--- config.mk ---
export PLATFORM = asap7
export DESIGN_NAME = ascii_operand_loader
export DESIGN_NICKNAME = d
export VERILOG_FILES = /design/src/rtl/ascii_pkg.sv /design/src/rtl/ascii_char_class.sv /design/src/rtl/ascii_operand_loader.sv
export SDC_FILE = /design/constraint.sdc
export NUM_CORES = 1
export LEC_CHECK = 0
export ABC_AREA = 1
export ABC_CLOCK_PERIOD_IN_PS = 1137
export BUFFER_PORTS_ARGS = -buffer_cell BUFx2_ASAP7_75t_R
export CORE_MARGIN = 0.5
export CORE_UTILIZATION = 35
export CORNER = TC
export DETAILED_ROUTE_END_ITERATION = 12
export PLACE_DENSITY_LB_ADDON = 0.15
export SYNTH_ARGS = -nofsm -noshare
export SYNTH_HDL_FRONTEND = slang
export SYNTH_SLANG_ARGS = --single-unit
--- constraint.sdc ---
# times in ps, capacitances in fF
create_clock -name clk -period 1137 [get_ports clk]
set_input_delay 170.55 -clock clk [delete_from_list [all_inputs] [get_ports clk]]
set_output_delay 170.55 -clock clk [all_outputs]
set_load 1 [all_outputs]
--- src/rtl/ascii_pkg.sv ---
// Shared definitions for the ASCII operand loader and its keyboard helpers:
// parser states, ASCII character constants and error codes.
package ascii_pkg;

    // Operand accumulator width: holds two decimal digits (0..99)
    localparam int unsigned ACC_W = 7;
    localparam int unsigned ERR_W = 2;

    localparam logic [7:0] CH_0 = 8'h30;
    localparam logic [7:0] CH_9 = 8'h39;
    localparam logic [7:0] LF   = 8'h0A;
    localparam logic [7:0] CR   = 8'h0D;

    localparam logic [ERR_W-1:0] ERR_NONE   = 2'b00;
    localparam logic [ERR_W-1:0] ERR_SYNTAX = 2'b01;
    localparam logic [ERR_W-1:0] ERR_RANGE  = 2'b10;

    typedef enum logic [2:0] {
        X_D1,
        X_D2,
        X_ENT,
        Y_D1,
        Y_D2,
        Y_ENT,
        HOLD
    } state_e;

    // True while the parser is building the second operand
    function automatic logic is_y_state(input state_e s);
        return (s == Y_D1) || (s == Y_D2) || (s == Y_ENT);
    endfunction

endpackage

--- src/rtl/ascii_char_class.sv ---
// Combinational ASCII character classifier.
// Ports:
//   char_in   - ASCII character
//   is_digit  - char_in is '0'..'9'
//   is_enter  - char_in is one of the two terminator characters
//   digit_val - numeric value of a digit, 0 otherwise
module ascii_char_class
    import ascii_pkg::*;
#(
    parameter logic [7:0] ENTER_LF = LF,
    parameter logic [7:0] ENTER_CR = CR
) (
    input  logic [7:0] char_in,
    output logic       is_digit,
    output logic       is_enter,
    output logic [3:0] digit_val
);

    always_comb begin
        is_digit  = (char_in >= CH_0) && (char_in <= CH_9);
        is_enter  = (char_in == ENTER_LF) || (char_in == ENTER_CR);
        digit_val = is_digit ? 4'(char_in - CH_0) : 4'd0;
    end

endmodule

--- src/rtl/ascii_operand_loader.sv ---
// Parses two 1-2 digit decimal operands (X then Y, each Enter-terminated)
// from an ASCII character stream and presents them to the adder with a
// valid/ack handshake.
// Ports:
//   clk, reset             - system clock, async active-high reset
//   char_in, char_valid    - incoming character stream
//   char_ready             - loader can accept a character this cycle
//   X, Y                   - latched operands
//   operands_valid         - X/Y pair complete and stable
//   operands_ack           - consumer has taken the pair (HOLD only)
//   err_pulse, err_code    - one-cycle error strobe and sticky error code
module ascii_operand_loader
    import ascii_pkg::*;
#(
    parameter int unsigned W        = 5,
    parameter int unsigned MAX_VAL  = 31,
    parameter logic [7:0]  ENTER_LF = LF,
    parameter logic [7:0]  ENTER_CR = CR
) (
    input  logic             clk,
    input  logic             reset,
    input  logic [7:0]       char_in,
    input  logic             char_valid,
    output logic             char_ready,
    output logic [W-1:0]     X,
    output logic [W-1:0]     Y,
    output logic             operands_valid,
    input  logic             operands_ack,
    output logic             err_pulse,
    output logic [ERR_W-1:0] err_code
);

    state_e             state_q, state_d;
    logic [ACC_W-1:0]   acc_q, acc_d;
    logic [W-1:0]       x_q, x_d, y_q, y_d;
    logic               valid_q, valid_d;
    logic               ready_q, ready_d;
    logic               err_pulse_q, err_pulse_d;
    logic [ERR_W-1:0]   err_code_q, err_code_d;

    logic               is_digit, is_enter;
    logic [3:0]         digit_val;
    logic               accept;
    logic               in_y;
    state_e             d1_s, d2_s, ent_s;

    ascii_char_class #(
        .ENTER_LF (ENTER_LF),
        .ENTER_CR (ENTER_CR)
    ) u_class (
        .char_in   (char_in),
        .is_digit  (is_digit),
        .is_enter  (is_enter),
        .digit_val (digit_val)
    );

    assign accept = char_valid & ready_q;

    // X and Y share one set of transitions; pick the operand-specific targets
    always_comb begin
        in_y  = is_y_state(state_q);
        d1_s  = in_y ? Y_D1  : X_D1;
        d2_s  = in_y ? Y_D2  : X_D2;
        ent_s = in_y ? Y_ENT : X_ENT;
    end

    // State and datapath registers
    always_ff @(posedge clk or posedge reset) begin
        if (reset) begin
            state_q     <= X_D1;
            acc_q       <= '0;
            x_q         <= '0;
            y_q         <= '0;
            valid_q     <= 1'b0;
            ready_q     <= 1'b1;
            err_pulse_q <= 1'b0;
            err_code_q  <= ERR_NONE;
        end else begin
            state_q     <= state_d;
            acc_q       <= acc_d;
            x_q         <= x_d;
            y_q         <= y_d;
            valid_q     <= valid_d;
            ready_q     <= ready_d;
            err_pulse_q <= err_pulse_d;
            err_code_q  <= err_code_d;
        end
    end

    // Next-state and output logic
    always_comb begin
        state_d     = state_q;
        acc_d       = acc_q;
        x_d         = x_q;
        y_d         = y_q;
        valid_d     = valid_q;
        ready_d     = ready_q;
        err_pulse_d = 1'b0;
        err_code_d  = err_code_q;

        if (state_q == HOLD) begin
            if (operands_ack) begin
                valid_d = 1'b0;
                ready_d = 1'b1;
                state_d = X_D1;
            end
        end else if (accept) begin
            // Enter after at least one digit terminates the current operand
            if (is_enter && (state_q != d1_s)) begin
                acc_d = '0;
                if (acc_q > ACC_W'(MAX_VAL)) begin
                    err_pulse_d = 1'b1;
                    err_code_d  = ERR_RANGE;
                    state_d     = d1_s;
                end else if (in_y) begin
                    y_d     = W'(acc_q);
                    valid_d = 1'b1;
                    ready_d = 1'b0;
                    state_d = HOLD;
                end else begin
                    x_d     = W'(acc_q);
                    state_d = Y_D1;
                end
            end else if (is_enter) begin
                state_d = state_q;
            end else if (is_digit && (state_q == d1_s)) begin
                acc_d   = ACC_W'(digit_val);
                state_d = d2_s;
            end else if (is_digit && (state_q == d2_s)) begin
                acc_d   = (acc_q << 3) + (acc_q << 1) + ACC_W'(digit_val);
                state_d = ent_s;
            end else begin
                // Non-digit, or a third digit: discard the partial operand
                err_pulse_d = 1'b1;
                err_code_d  = ERR_SYNTAX;
                acc_d       = '0;
                state_d     = d1_s;
            end
        end
    end

    assign char_ready     = ready_q;
    assign X              = x_q;
    assign Y              = y_q;
    assign operands_valid = valid_q;
    assign err_pulse      = err_pulse_q;
    assign err_code       = err_code_q;

endmodule

==> results.txt, run 1 <==
Status: completed
Port Buffers: 26
Switch Pwr: 48.4 uW
Unrepaired setup endpoints after global routing: no
Period utilization: 43.7%
Crit Path Category: in2reg
Initial drt markers: 14
Seq/Total Area, Yosys: 34.4%
Grt ovf: 0
Inst Count DP: 318
Critical path launch point type: input pin
M2 WL: 196 microns
Slowest cell on the critical path: FAx1
Yosys warns: 1
Final Slew Violations: 0
WP data required: 1169 ps
Diode count: 0
DR WL/cell: 1.42 microns
Sequential Power Share: 33.5%
Skew final: 5.39 ps
Antenna Nets Post-Route: 0
M4 wire length: 18 microns
Critical Path End Type: register
Starting Density: 36.2%
Reg2reg start: state_q[1]
CTS sink count: 25
Pwr/cell area: 3220 nW/um^2
Layout area overhead: 16.7%
Max frequency: 2010 MHz
Die height: 9.87 microns
M3 wire length: 234 microns
Worst vdd ir: 0.584 mV
I/O pin cnt: 27
Distinct cell type count of the synthesized netlist: 31
CTS tree: built
Max-capacitance violation count: 0
#FFs+latches synth: 25
Cell internal pwr: 54.9 uW
Chip width: 9.87 microns
Post-route insts no fill: 322
Cells on worst reg2reg path: 8
# setup viols final: 0
Cts bufs inserted: 3
Crit path time final: 497 ps
Worst EP arrival: 529 ps
Synthesized instance count: 207
Tot GR Track Use: 6.28%
Clock latency on the worst-skew pair: 51 ps
Critical path's largest stage delay: 68 ps
Core area: 76.0 sq um
LEAKAGE: 0.0234 uW
Vias in the first global route: 1735
Hold path depth: 1
Area contributors post-synth: DFFASRHQNx1 34%, OAI21x1 11%, NAND2x1 9.5%
Switch share: 46.9%
Post-CTS Repair Setup Buffers: 0
Root buffer cell: BUFx2
Cts hold-fix bufs: 0
Die ar.: 97.4 sq um
Row cnt: 32
Slew @ Worst Pin: 138 ps
Share of the synthesized area in the top cell type: 34.4%
Routed wire length: 458 microns
Clock share of power: 11.3%
Post-CTS sizing: 0
Critical path origin: char_in[5]
Share of layout cells above drive strength 1: 24.0%
Crit-path cells: BUFx2 > AND2x2 > NAND2x1 > NOR2x1 > AND2x2 > FAx1 > FAx1 > INVx1 > OA21x2 > OAI21x1 > XOR2x2 > OAI21x1
Post-DP HPWL: 374 microns
Worst Path Max Fanout: 8
Post-synthesis average cell area: 0.133 sq um
RD Place Congestion: 0.517
Via count: 1775
Syn Std Cell Area: 27.5 sq um
Pin count of the biggest net entering global routing: 26
Relative slew slack: 56.9%
DRC viols: 0
Clk buf depth: 2
H-tree lvl count: 1
Final hold viol count: 0
Part of the power in combinational logic: 55.2%
Final-stage net count: 274
DR pass1 iterations: 2
Setup TNS Final: 0 ps
Worst min path class: reg2reg
First-pass GRT wire length: 792 microns
Cell taking the most area after synthesis: DFFASRHQNx1
Via/cell ratio: 5.51
Hold wc startpoint: err_code[0]
Worst-path clk slew: 43 ps
## routing by layer
metal  track usage [%]  share of wire [%]  up-vias
M7                   0                  0        -
M6                   0                  0        0
M5                1.38                1.7        0
M4                1.45                3.9       17
M3                13.0                 51       47
M2                14.6                 43      991
M1                   -                  -      720
## state kept, by name, indices dropped and copies added (netlist names)
name and flops:
acc_q 7, X 5, Y 5, state_q 3, err_code 2, char_ready 1
err_pulse 1, operands_valid 1
## cells by family after synthesis
family | count (synthesis) | share of synthesized area [%]
AO/OA/AOI/OAI | 52 | 22.1
XOR/XNOR | 9 | 5.24
adder cells (fa/ha/maj) | 3 | 2.22
buffers and inverters | 43 | 8.90
flip-flops | 25 | 34.4
other | 1 | 0.159
AND/OR/NAND/NOR | 74 | 26.9
## layout make-up
cell class | count | area [sq um]
Fill cell | 428 | 43.9
Clock buffer | 4 | 0.292
Tap cell | 64 | 1.87
Inverter | 39 | 1.87
Multi-Input combinational cell | 138 | 15.6
Tie cell | 25 | 1.09
Sequential cell | 25 | 9.48
Timing Repair Buffer | 27 | 1.98
## power groups by stage
stage | Sequential, uW | Combinational [uW] | Clock, uW
final | 34.6 | 57.0 | 11.7
after CTS | 34.8 | 57.5 | 12.0
after global routing | 35.3 | 60.0 | 12.5
after global placement | 35.6 | 57.5 | 0
after detailed placement | 35.6 | 57.4 | 0
after floorplan | 32.6 | 56.3 | 0
## stage by stage
step | setup WS [ps] | cell area [sq um] | total power, uW | utilization [%] | hold WS [ps]
3_3_place_gp | 586 | 31.8 | 93.1 | 41.9 | 56.6
2_1_floorplan | 622 | 28.6 | 88.9 | - | 54.8
3_5_place_dp | 579 | 31.8 | 93.0 | 41.9 | 56.8
6_report | 640 | 32.1 | 103 | 42.3 | 53.8
5_1_grt | 625 | 32.1 | 108 | 42.3 | 56.2
4_1_cts | 639 | 32.1 | 104 | 42.3 | 54.5
## final timing paths
kind / to / slack (ps)
worst max-delay path: acc_q[6] / 640
worst min-delay path: err_code[0] / 54
worst max register to register: err_code[0] / 740
worst min register to register: err_code[0] / 54
max in group asynchronous: char_ready / 948
min in group asynchronous: Y[3] / 142
## synth_stat cells
master,n
INVx1,35
NAND2x1,30
DFFASRHQNx1,25
OAI21x1,25
AOI21x1,15
NOR2x1,15
XOR2x2,8
AND2x2,5
AND3x1,5
NAND3x1,4
OA21x2,4
AO21x1,3
FAx1,3
NAND2x2,3
NOR2x2,3
NOR3x1,3
OAI22x1,3
BUFx3,2
INVx5,2
OR2x2,2
OR3x1,2
AND2x4,1
AND4x1,1
AOI211x1,1
AOI22x1,1
BUFx12f,1
BUFx6f,1
INVx2,1
INVx3,1
TIEHIx1,1
XNOR2x2,1
## cell usage in the layout (no fill, tap or decap), drive strengths merged
| master | instances |
|---|---|
| NOR3 | 3 |
| NAND3 | 4 |
| OAI22 | 3 |
| AND2 | 6 |
| AOI22 | 1 |
| AND4 | 1 |
| INV | 39 |
| BUF | 31 |
| DFFASRHQN | 25 |
| XOR2 | 8 |
| OA21 | 4 |
| FA | 3 |
| AOI21 | 15 |
| NOR2 | 18 |
| XNOR2 | 1 |
| OR3 | 2 |
| OAI21 | 25 |
| TIEHI | 25 |
| OR2 | 2 |
| AND3 | 5 |
| AOI211 | 1 |
| AO21 | 3 |
| NAND2 | 33 |
## worst max-delay path, delay by kind of cell
kind | cells | cell delay, ps
adder cells (fa/ha/maj) | 2 | 116
AND/OR/NAND/NOR | 4 | 115
AO/OA/AOI/OAI | 3 | 54
buffers and inverters | 2 | 42
XOR/XNOR | 1 | 29
(Power assumes the default switching activity.)
==> inputs of run 2 (changes only) <==
--- a/config.mk
+++ b/config.mk
@@ -5,8 +5,8 @@
 export SDC_FILE = /design/constraint.sdc
 export NUM_CORES = 1
 export LEC_CHECK = 0
-export ABC_AREA = 1
-export ABC_CLOCK_PERIOD_IN_PS = 1137
+export ABC_AREA = 0
+export ABC_CLOCK_PERIOD_IN_PS = 470
 export BUFFER_PORTS_ARGS = -buffer_cell BUFx2_ASAP7_75t_R
 export CORE_MARGIN = 0.5
 export CORE_UTILIZATION = 35
==> constraint.sdc (replaced) <==
# times in ps, capacitances in fF
create_clock -name clk -period 470 [get_ports clk]
set_input_delay 70.5 -clock clk [delete_from_list [all_inputs] [get_ports clk]]
set_output_delay 70.5 -clock clk [all_outputs]
set_load 1 [all_outputs]
==> run 2 against run 1 <==
Wire length grew 12%. Critical path type is now reg2reg. Register-to-register slack got worse by 660 ps. Final area decreased by 0.23%. Synthesized area is 1.3% higher. Largest power group unchanged. First-iteration DRC count increased to 4.9 times the previous value. Sequential power rose to 2.6 times the previous value. Combinational power increased by 120%.
==> results.txt, run 2 <==
Worst vdd ir: 1.31 mV (+120%)
Port Buffers: 26 (unchanged)
Via count: 1976 (+11%)
CTS sink count: 25 (unchanged)
Setup TNS Final: 0 ps (unchanged)
Tot GR Track Use: 6.56% (+0.29 points)
First-pass GRT wire length: 838 microns (+5.8%)
Grt ovf: 0 (unchanged)
Synthesized instance count: 202 (-2.4%)
Clk buf depth: 2 (unchanged)
Post-synthesis average cell area: 0.138 sq um (+3.8%)
Syn Std Cell Area: 27.9 sq um (+1.3%)
CTS tree: built
Most flops, register: acc_q
Tot Pwr: 241 uW (+130%)
Pre-CTS setup slack: 35.4 ps (-544 ps)
Distinct cell type count of the synthesized netlist: 41 (+32%)
Initial drt markers: 69 (+55)
Final-stage net count: 265 (-3.3%)
Crit path time final: 394 ps
RD Place Congestion: 0.515 (-0.43%)
Yosys warns: 1 (unchanged)
Setup WS post-layout: 76.5 ps (-564 ps)
M4 wire length: 18 microns (unchanged)
R2R Setup Slk: 76 ps (-663 ps)
LEAKAGE: 0.0232 uW (-0.64%)
Reg2reg start: acc_q[2]
Clock latency on the worst-skew pair: 50 ps (about the same)
Layout area overhead: 14.9%
Worst Path Max Fanout: 5 (-3)
Cells on worst reg2reg path: 7 (-1)
Max-capacitance violation count: 0 (unchanged)
Pwr/cell area: 7530 nW/um^2 (+130%)
Critical path origin: acc_q[2]
Ys async rst share: 100% (unchanged)
DR WL/cell: 1.63 microns (+15%)
Unrepaired setup endpoints after global routing: no
M2 WL: 228 microns (+16%)
Top cells by count, synth: 28 x INVx1, 25 x DFFASRHQNx1, 13 x AND2x2, 12 x AOI21x1, 11 x AND4x1
Routed wire length: 511 microns (+12%)
Crit Path Category: reg2reg
Chip width: 9.93 microns (+0.59%)
I/O pin cnt: 27 (unchanged)
Seq/Total Area, Yosys: 34.0% (-0.45 points)
Cts bufs inserted: 3 (unchanged)
Post-DP HPWL: 403 microns (+7.8%)
Area after DPL: 31.8 sq um (-0.23%)
FILL cells: 424 (-0.93%)
Most common cell after layout, fill and taps aside: BUFx2
Worst min path class: in2reg
WP data required: 506 ps (-663 ps)
Diode count: 0 (unchanged)
Core area: 76.5 sq um (+0.61%)
#FFs+latches synth: 25 (unchanged)
Die height: 9.93 microns (+0.59%)
Share of layout cells above drive strength 1: 33.7% (+9.7 points)
Max frequency: 2540 MHz
Final hold viol count: 0 (unchanged)
Cts hold-fix bufs: 0 (unchanged)
Post-CTS sizing: 0 (unchanged)
Critical path launch point type: register
Relative slew slack: 32.3% (-25 points)
Root buffer cell: BUFx2
Status: completed
Vias in the first global route: 1767 (+1.8%)
Via/cell ratio: 6.31 (+15%)
Worst-path clk slew: 42 ps (about the same)
Period utilization: 83.7%
Antenna Nets Post-Route: 0 (unchanged)
Skew final: 5.13 ps (-0.263 ps)
Slew @ Worst Pin: 217 ps (+78.8 ps)
Area contributors post-synth: DFFASRHQNx1 34%, AOI21x1 5.0%, INVx1 4.4%
Top sig layer: M5
Crit path to: acc_q[6]
Pin count of the biggest net entering global routing: 26 (unchanged)
Max reg flops: 7 (unchanged)
Synth Flop Type: DFFASRHQNx1
Row cnt: 32 (unchanged)
Post-CTS Repair Setup Buffers: 0 (unchanged)
DRC viols: 0 (unchanged)
Most frequent cells in the layout: 30 x BUFx2, 28 x INVx1, 25 x DFFASRHQNx1, 25 x TIEHIx1, 13 x AND2x2
Worst EP arrival: 429 ps (-99 ps)
Final Slew Violations: 0 (unchanged)
Starting Density: 36.5% (+0.26 points)
M3 wire length: 256 microns (+9.4%)
Cell taking the most area after synthesis: DFFASRHQNx1
Critical Path End Type: register
R2R Path End: acc_q[6]
Top-count cell post-synth: INVx1
# setup viols final: 0 (unchanged)
H-tree lvl count: 1 (unchanged)
Share of the synthesized area in the top cell type: 34.0% (-0.45 points)
Die ar.: 98.5 sq um (+1.2%)
DR pass1 iterations: 2 (unchanged)
Final instance area: 32.1 sq um (-0.23%)
## run 2: changes by cell type in the layout (fill, tap and decap cells not counted), sizes merged, moves of 5 or more
cell,delta
XNOR2,+5
AND4,+10
OA21,+6
NOR2,-12
AND3,+5
OAI21,-18
AND2,+8
NAND2,-25
INV,-9
OR3,+6
## run 2: per-stage QoR
stage	std cells	utilization, %	hold WS (ps)
6_report	313	41.9	23.7
5_1_grt	313	41.9	21.4
4_1_cts	313	41.9	23.2
3_5_place_dp	309	41.5	58.2
3_3_place_gp	309	41.5	57.8
2_1_floorplan	226	-	54.9
## run 2: cells by family after synthesis
logic type	Yosys count	synth area share (%)
adders and majority gates	4	2.67
xor gates and xnor gates	10	5.80
other	1	0.157
DFF	25	34.0
AOI/OAI and AO/OA	56	25.0
and+or+nand+nor	65	23.0
buffers and inverters	41	9.41
## run 2: metal layers
metal,vias up,global-route usage (%)
M7,-,0
M6,0,0
M5,0,1.72
M4,9,0.870
M3,52,13.0
M2,1153,16.4
M1,762,-
## run 2: worst min path at each step
stage                 startpoint             end  depth (start not counted)
floorplan            err_code[0]     err_code[0]                          1
finish              operands_ack  operands_valid                          2
global route        operands_ack  operands_valid                          2
detailed placement   err_code[0]     err_code[0]                          1
global placement            X[1]            X[1]                          1
CTS                 operands_ack  operands_valid                          2
## run 2: area by class of cell
cell class / count / area, sq um / area share, %
clock buffers: 4 / 0.292 / 0.910
multi-input cells: 135 / 15.7 / 49.1
well taps: 64 / 1.87 / 5.82
inverters: 30 / 1.34 / 4.18
repair buffers: 30 / 2.25 / 7.00
tie cells: 25 / 1.09 / 3.41
flip-flops and latches: 25 / 9.48 / 29.6
## run 2: power by group
| part | leakage (uW) | switching (uW) | internal (uW) |
|---|---|---|---|
| sequential | 0.00458 | 19.4 | 69.9 |
| combinational | 0.0184 | 64.3 | 60.3 |
| clock | 0.000273 | 18.7 | 8.73 |
## run 2: worst max-delay path, cell delays in order, from the launching register on
cell and delay [ps]:
DFFASRHQNx1 87, INVx1 31, FAx1 80, FAx1 50, OA211x2 45, AO221x1 34
XNOR2x2 30, AO22x2 20
==> inputs of run 3 (changes only) <==
--- a/config.mk
+++ b/config.mk
@@ -6,7 +6,7 @@
 export NUM_CORES = 1
 export LEC_CHECK = 0
 export ABC_AREA = 0
-export ABC_CLOCK_PERIOD_IN_PS = 470
+export ABC_CLOCK_PERIOD_IN_PS = 377
 export BUFFER_PORTS_ARGS = -buffer_cell BUFx2_ASAP7_75t_R
 export CORE_MARGIN = 0.5
 export CORE_UTILIZATION = 35
==> constraint.sdc (replaced) <==
# times in ps, capacitances in fF
create_clock -name clk -period 377 [get_ports clk]
set_input_delay 56.55 -clock clk [delete_from_list [all_inputs] [get_ports clk]]
set_output_delay 56.55 -clock clk [all_outputs]
set_load 1 [all_outputs]
==> run 3 against run 2 <==
Final cell count grew 2.9%. Combinational power up 33%. Maximum frequency up 10%. Global-route usage increased by 0.25 points. Via count up 1.6%. First-iteration DRC count is 80% lower.
==> results.txt, run 3 (same netlist as run 2, synthesis figures left out) <==
R2R Setup Slk: 19 ps (-57 ps)
Top cell by count, worst path: FAx1
Period utilization: 94.9% (+11 points)
Max-capacitance violation count: 0 (unchanged)
Most flops, register: acc_q
Hold path depth: 2 (unchanged)
RD Place Congestion: 0.526 (+2.2%)
Clock share of power: 11.4% (about the same)
Status: completed
Worst Path Max Fanout: 4 (-1)
M2 WL: 225 microns (-1.3%)
Cts hold-fix bufs: 0 (unchanged)
Worst-path clk slew: 46 ps (+4 ps)
Max frequency: 2790 MHz (+10%)
M4 wire length: 39 microns (+120%)
Via count: 2008 (+1.6%)
Switch share: 42.6% (+0.22 points)
Skew final: 5.88 ps (+0.757 ps)
Final hold viol count: 0 (unchanged)
Final Slew Violations: 0 (unchanged)
Layout area overhead: 18.0%
Antenna Nets Post-Route: 0 (unchanged)
Hold wc startpoint: operands_ack
Starting Density: 36.5% (unchanged)
Critical Path End Type: register
Worst EP arrival: 394 ps (-35 ps)
Vias in the first global route: 1803 (+2.0%)
Tot GR Track Use: 6.81% (+0.25 points)
Diode count: 0 (unchanged)
Worst Hold Path EP: operands_valid
Part of the power in combinational logic: 53.7% (+2.1 points)
Initial drt markers: 14 (-80%)
Relative slew slack: 73.4% (+41 points)
H-tree lvl count: 1 (unchanged)
DR WL/cell: 1.61 microns (-1.1%)
Grt ovf: 0 (unchanged)
Post-CTS Repair Setup Buffers: 0 (unchanged)
Cells on worst reg2reg path: 8 (+1)
R2R Path End: acc_q[4]
Pin count of the biggest net entering global routing: 26 (unchanged)
Slew @ Worst Pin: 85.2 ps (-131 ps)
# setup viols final: 0 (unchanged)
DR pass1 iterations: 3 (+1)
Chip width: 9.93 microns (unchanged)
CTS sink count: 25 (unchanged)
Inst Count DP: 318 (+2.9%)
Most frequent cells in the layout: 29 x BUFx2, 28 x INVx1, 25 x DFFASRHQNx1, 25 x TIEHIx1, 13 x BUFx3
M3 wire length: 244 microns (-4.7%)
Reg2reg start: acc_q[1]
I/O pin cnt: 27 (unchanged)
Slowest cell on the critical path: DFFASRHQNx1
Worst vdd ir: 2.06 mV (+57%)
Critical path launch point type: register
Worst min path class: in2reg
Post-layout util: 43.0% (+1.1 points)
Crit Path Category: reg2reg
Critical path's largest stage delay: 74 ps (-14 ps)
Die ar.: 98.5 sq um (unchanged)
Clk buf depth: 2 (unchanged)
Unrepaired setup endpoints after global routing: no
DRC viols: 0 (unchanged)
Via/cell ratio: 6.24 (-1.2%)
Core area: 76.5 sq um (unchanged)
WP data required: 413 ps (-93 ps)
Multi-input logic area: 15.8 sq um (+0.37%)
Die height: 9.93 microns (unchanged)
Routed wire length: 520 microns (+1.8%)
Most common cell after layout, fill and taps aside: BUFx2
Row cnt: 32 (unchanged)
Post-DP HPWL: 412 microns (+2.1%)
Clock latency on the worst-skew pair: 53 ps (+2 ps)
First-pass GRT wire length: 861 microns (+2.7%)
Cts bufs inserted: 3 (unchanged)
FILL cells: 445 (+5.0%)
Root buffer cell: BUFx2
Sequential Power Share: 34.9% (-2.1 points)
Crit path time final: 358 ps (-35.7 ps)
Post-route insts no fill: 322 (+2.9%)
Post-CTS sizing: 0 (unchanged)
Crit-path cells: XOR2x2 > OR3x1 > OR4x1 > FAx1 > INVx1 > FAx1 > AOI211x1 > AOI21x1
Share of layout cells above drive strength 1: 36.0% (+2.3 points)
Final-stage net count: 274 (+3.4%)
Switch Pwr: 132 uW (+28%)
Cell internal pwr: 177 uW (+27%)
FF/Latch Area: 9.48 sq um (unchanged)
Pwr/cell area: 9370 nW/um^2 (+24%)
Port Buffers: 26 (unchanged)
LEAKAGE: 0.0244 uW (+5.2%)
Max reg flops: 7 (unchanged)
CTS tree: built
-- run 3: cell count changes in the layout (fill, tap and decap cells not counted), sizes merged --
cell,previous run,this run
INV,30,31
BUF,34,42
-- run 3: final cells by class --
type	count	share of cell area, %
Multi-Input combinational cell	135	48.0
Sequential cell	25	28.8
Timing Repair Buffer	39	9.21
Tap cell	64	5.67
Inverter	30	4.07
Tie cell	25	3.32
Clock buffer	3	0.664
Clock inverter	1	0.266
-- run 3: power groups by stage --
stage | clock network, uW | logic [uW] | registers (uW)
after floorplan | 0 | 143 | 106
after global placement | 0 | 165 | 111
after detailed placement | 0 | 166 | 111
after CTS | 36.0 | 166 | 108
after global routing | 38.3 | 174 | 109
final | 35.2 | 166 | 108
-- run 3: through the flow --
step / worst slack, ps / instance area, sq um / TNS, ps / total power (uW) / hold slack, ps
CTS: 19.9 / 32.9 / 0 / 310 / 7.45
finish: 19.1 / 32.9 / 0 / 308 / 8.01
floorplan: -26.4 / 29.3 / -75.0 / 248 / 53.2
global placement: -16.0 / 32.6 / -29.0 / 276 / 57.2
global route: 7.38 / 32.9 / 0 / 322 / 5.75
detailed placement: -18.5 / 32.6 / -38.8 / 276 / 57.4
-- run 3: critical path: cells and delay by family (launching register included) --
| family | cells | cell delay, ps |
|---|---|---|
| and+or+nand+nor | 2 | 77 |
| buffers and inverters | 1 | 26 |
| xor gates and xnor gates | 1 | 33 |
| adders and majority gates | 2 | 90 |
| DFF | 1 | 74 |
| AOI/OAI and AO/OA | 2 | 44 |
-- run 3: worst max path at each step --
stage / startpoint / to / cells after the start
global placement: char_in[6] / acc_q[4] / 11
global route: acc_q[1] / acc_q[4] / 8
floorplan: char_in[2] / acc_q[6] / 11
finish: acc_q[1] / acc_q[4] / 8
CTS: acc_q[1] / acc_q[4] / 8
detailed placement: char_in[4] / acc_q[4] / 11
-- run 3: per-layer routing --
metal  GRT usage (%)  vias to the layer above  part of all wire [%]
M7                 0                        -                     0
M6                 0                        0                     0
M5              1.89                        0                   1.9
M4              1.20                       10                   7.5
M3              12.7                      103                    47
M2              17.5                     1116                    43
M1                 -                      779                     -
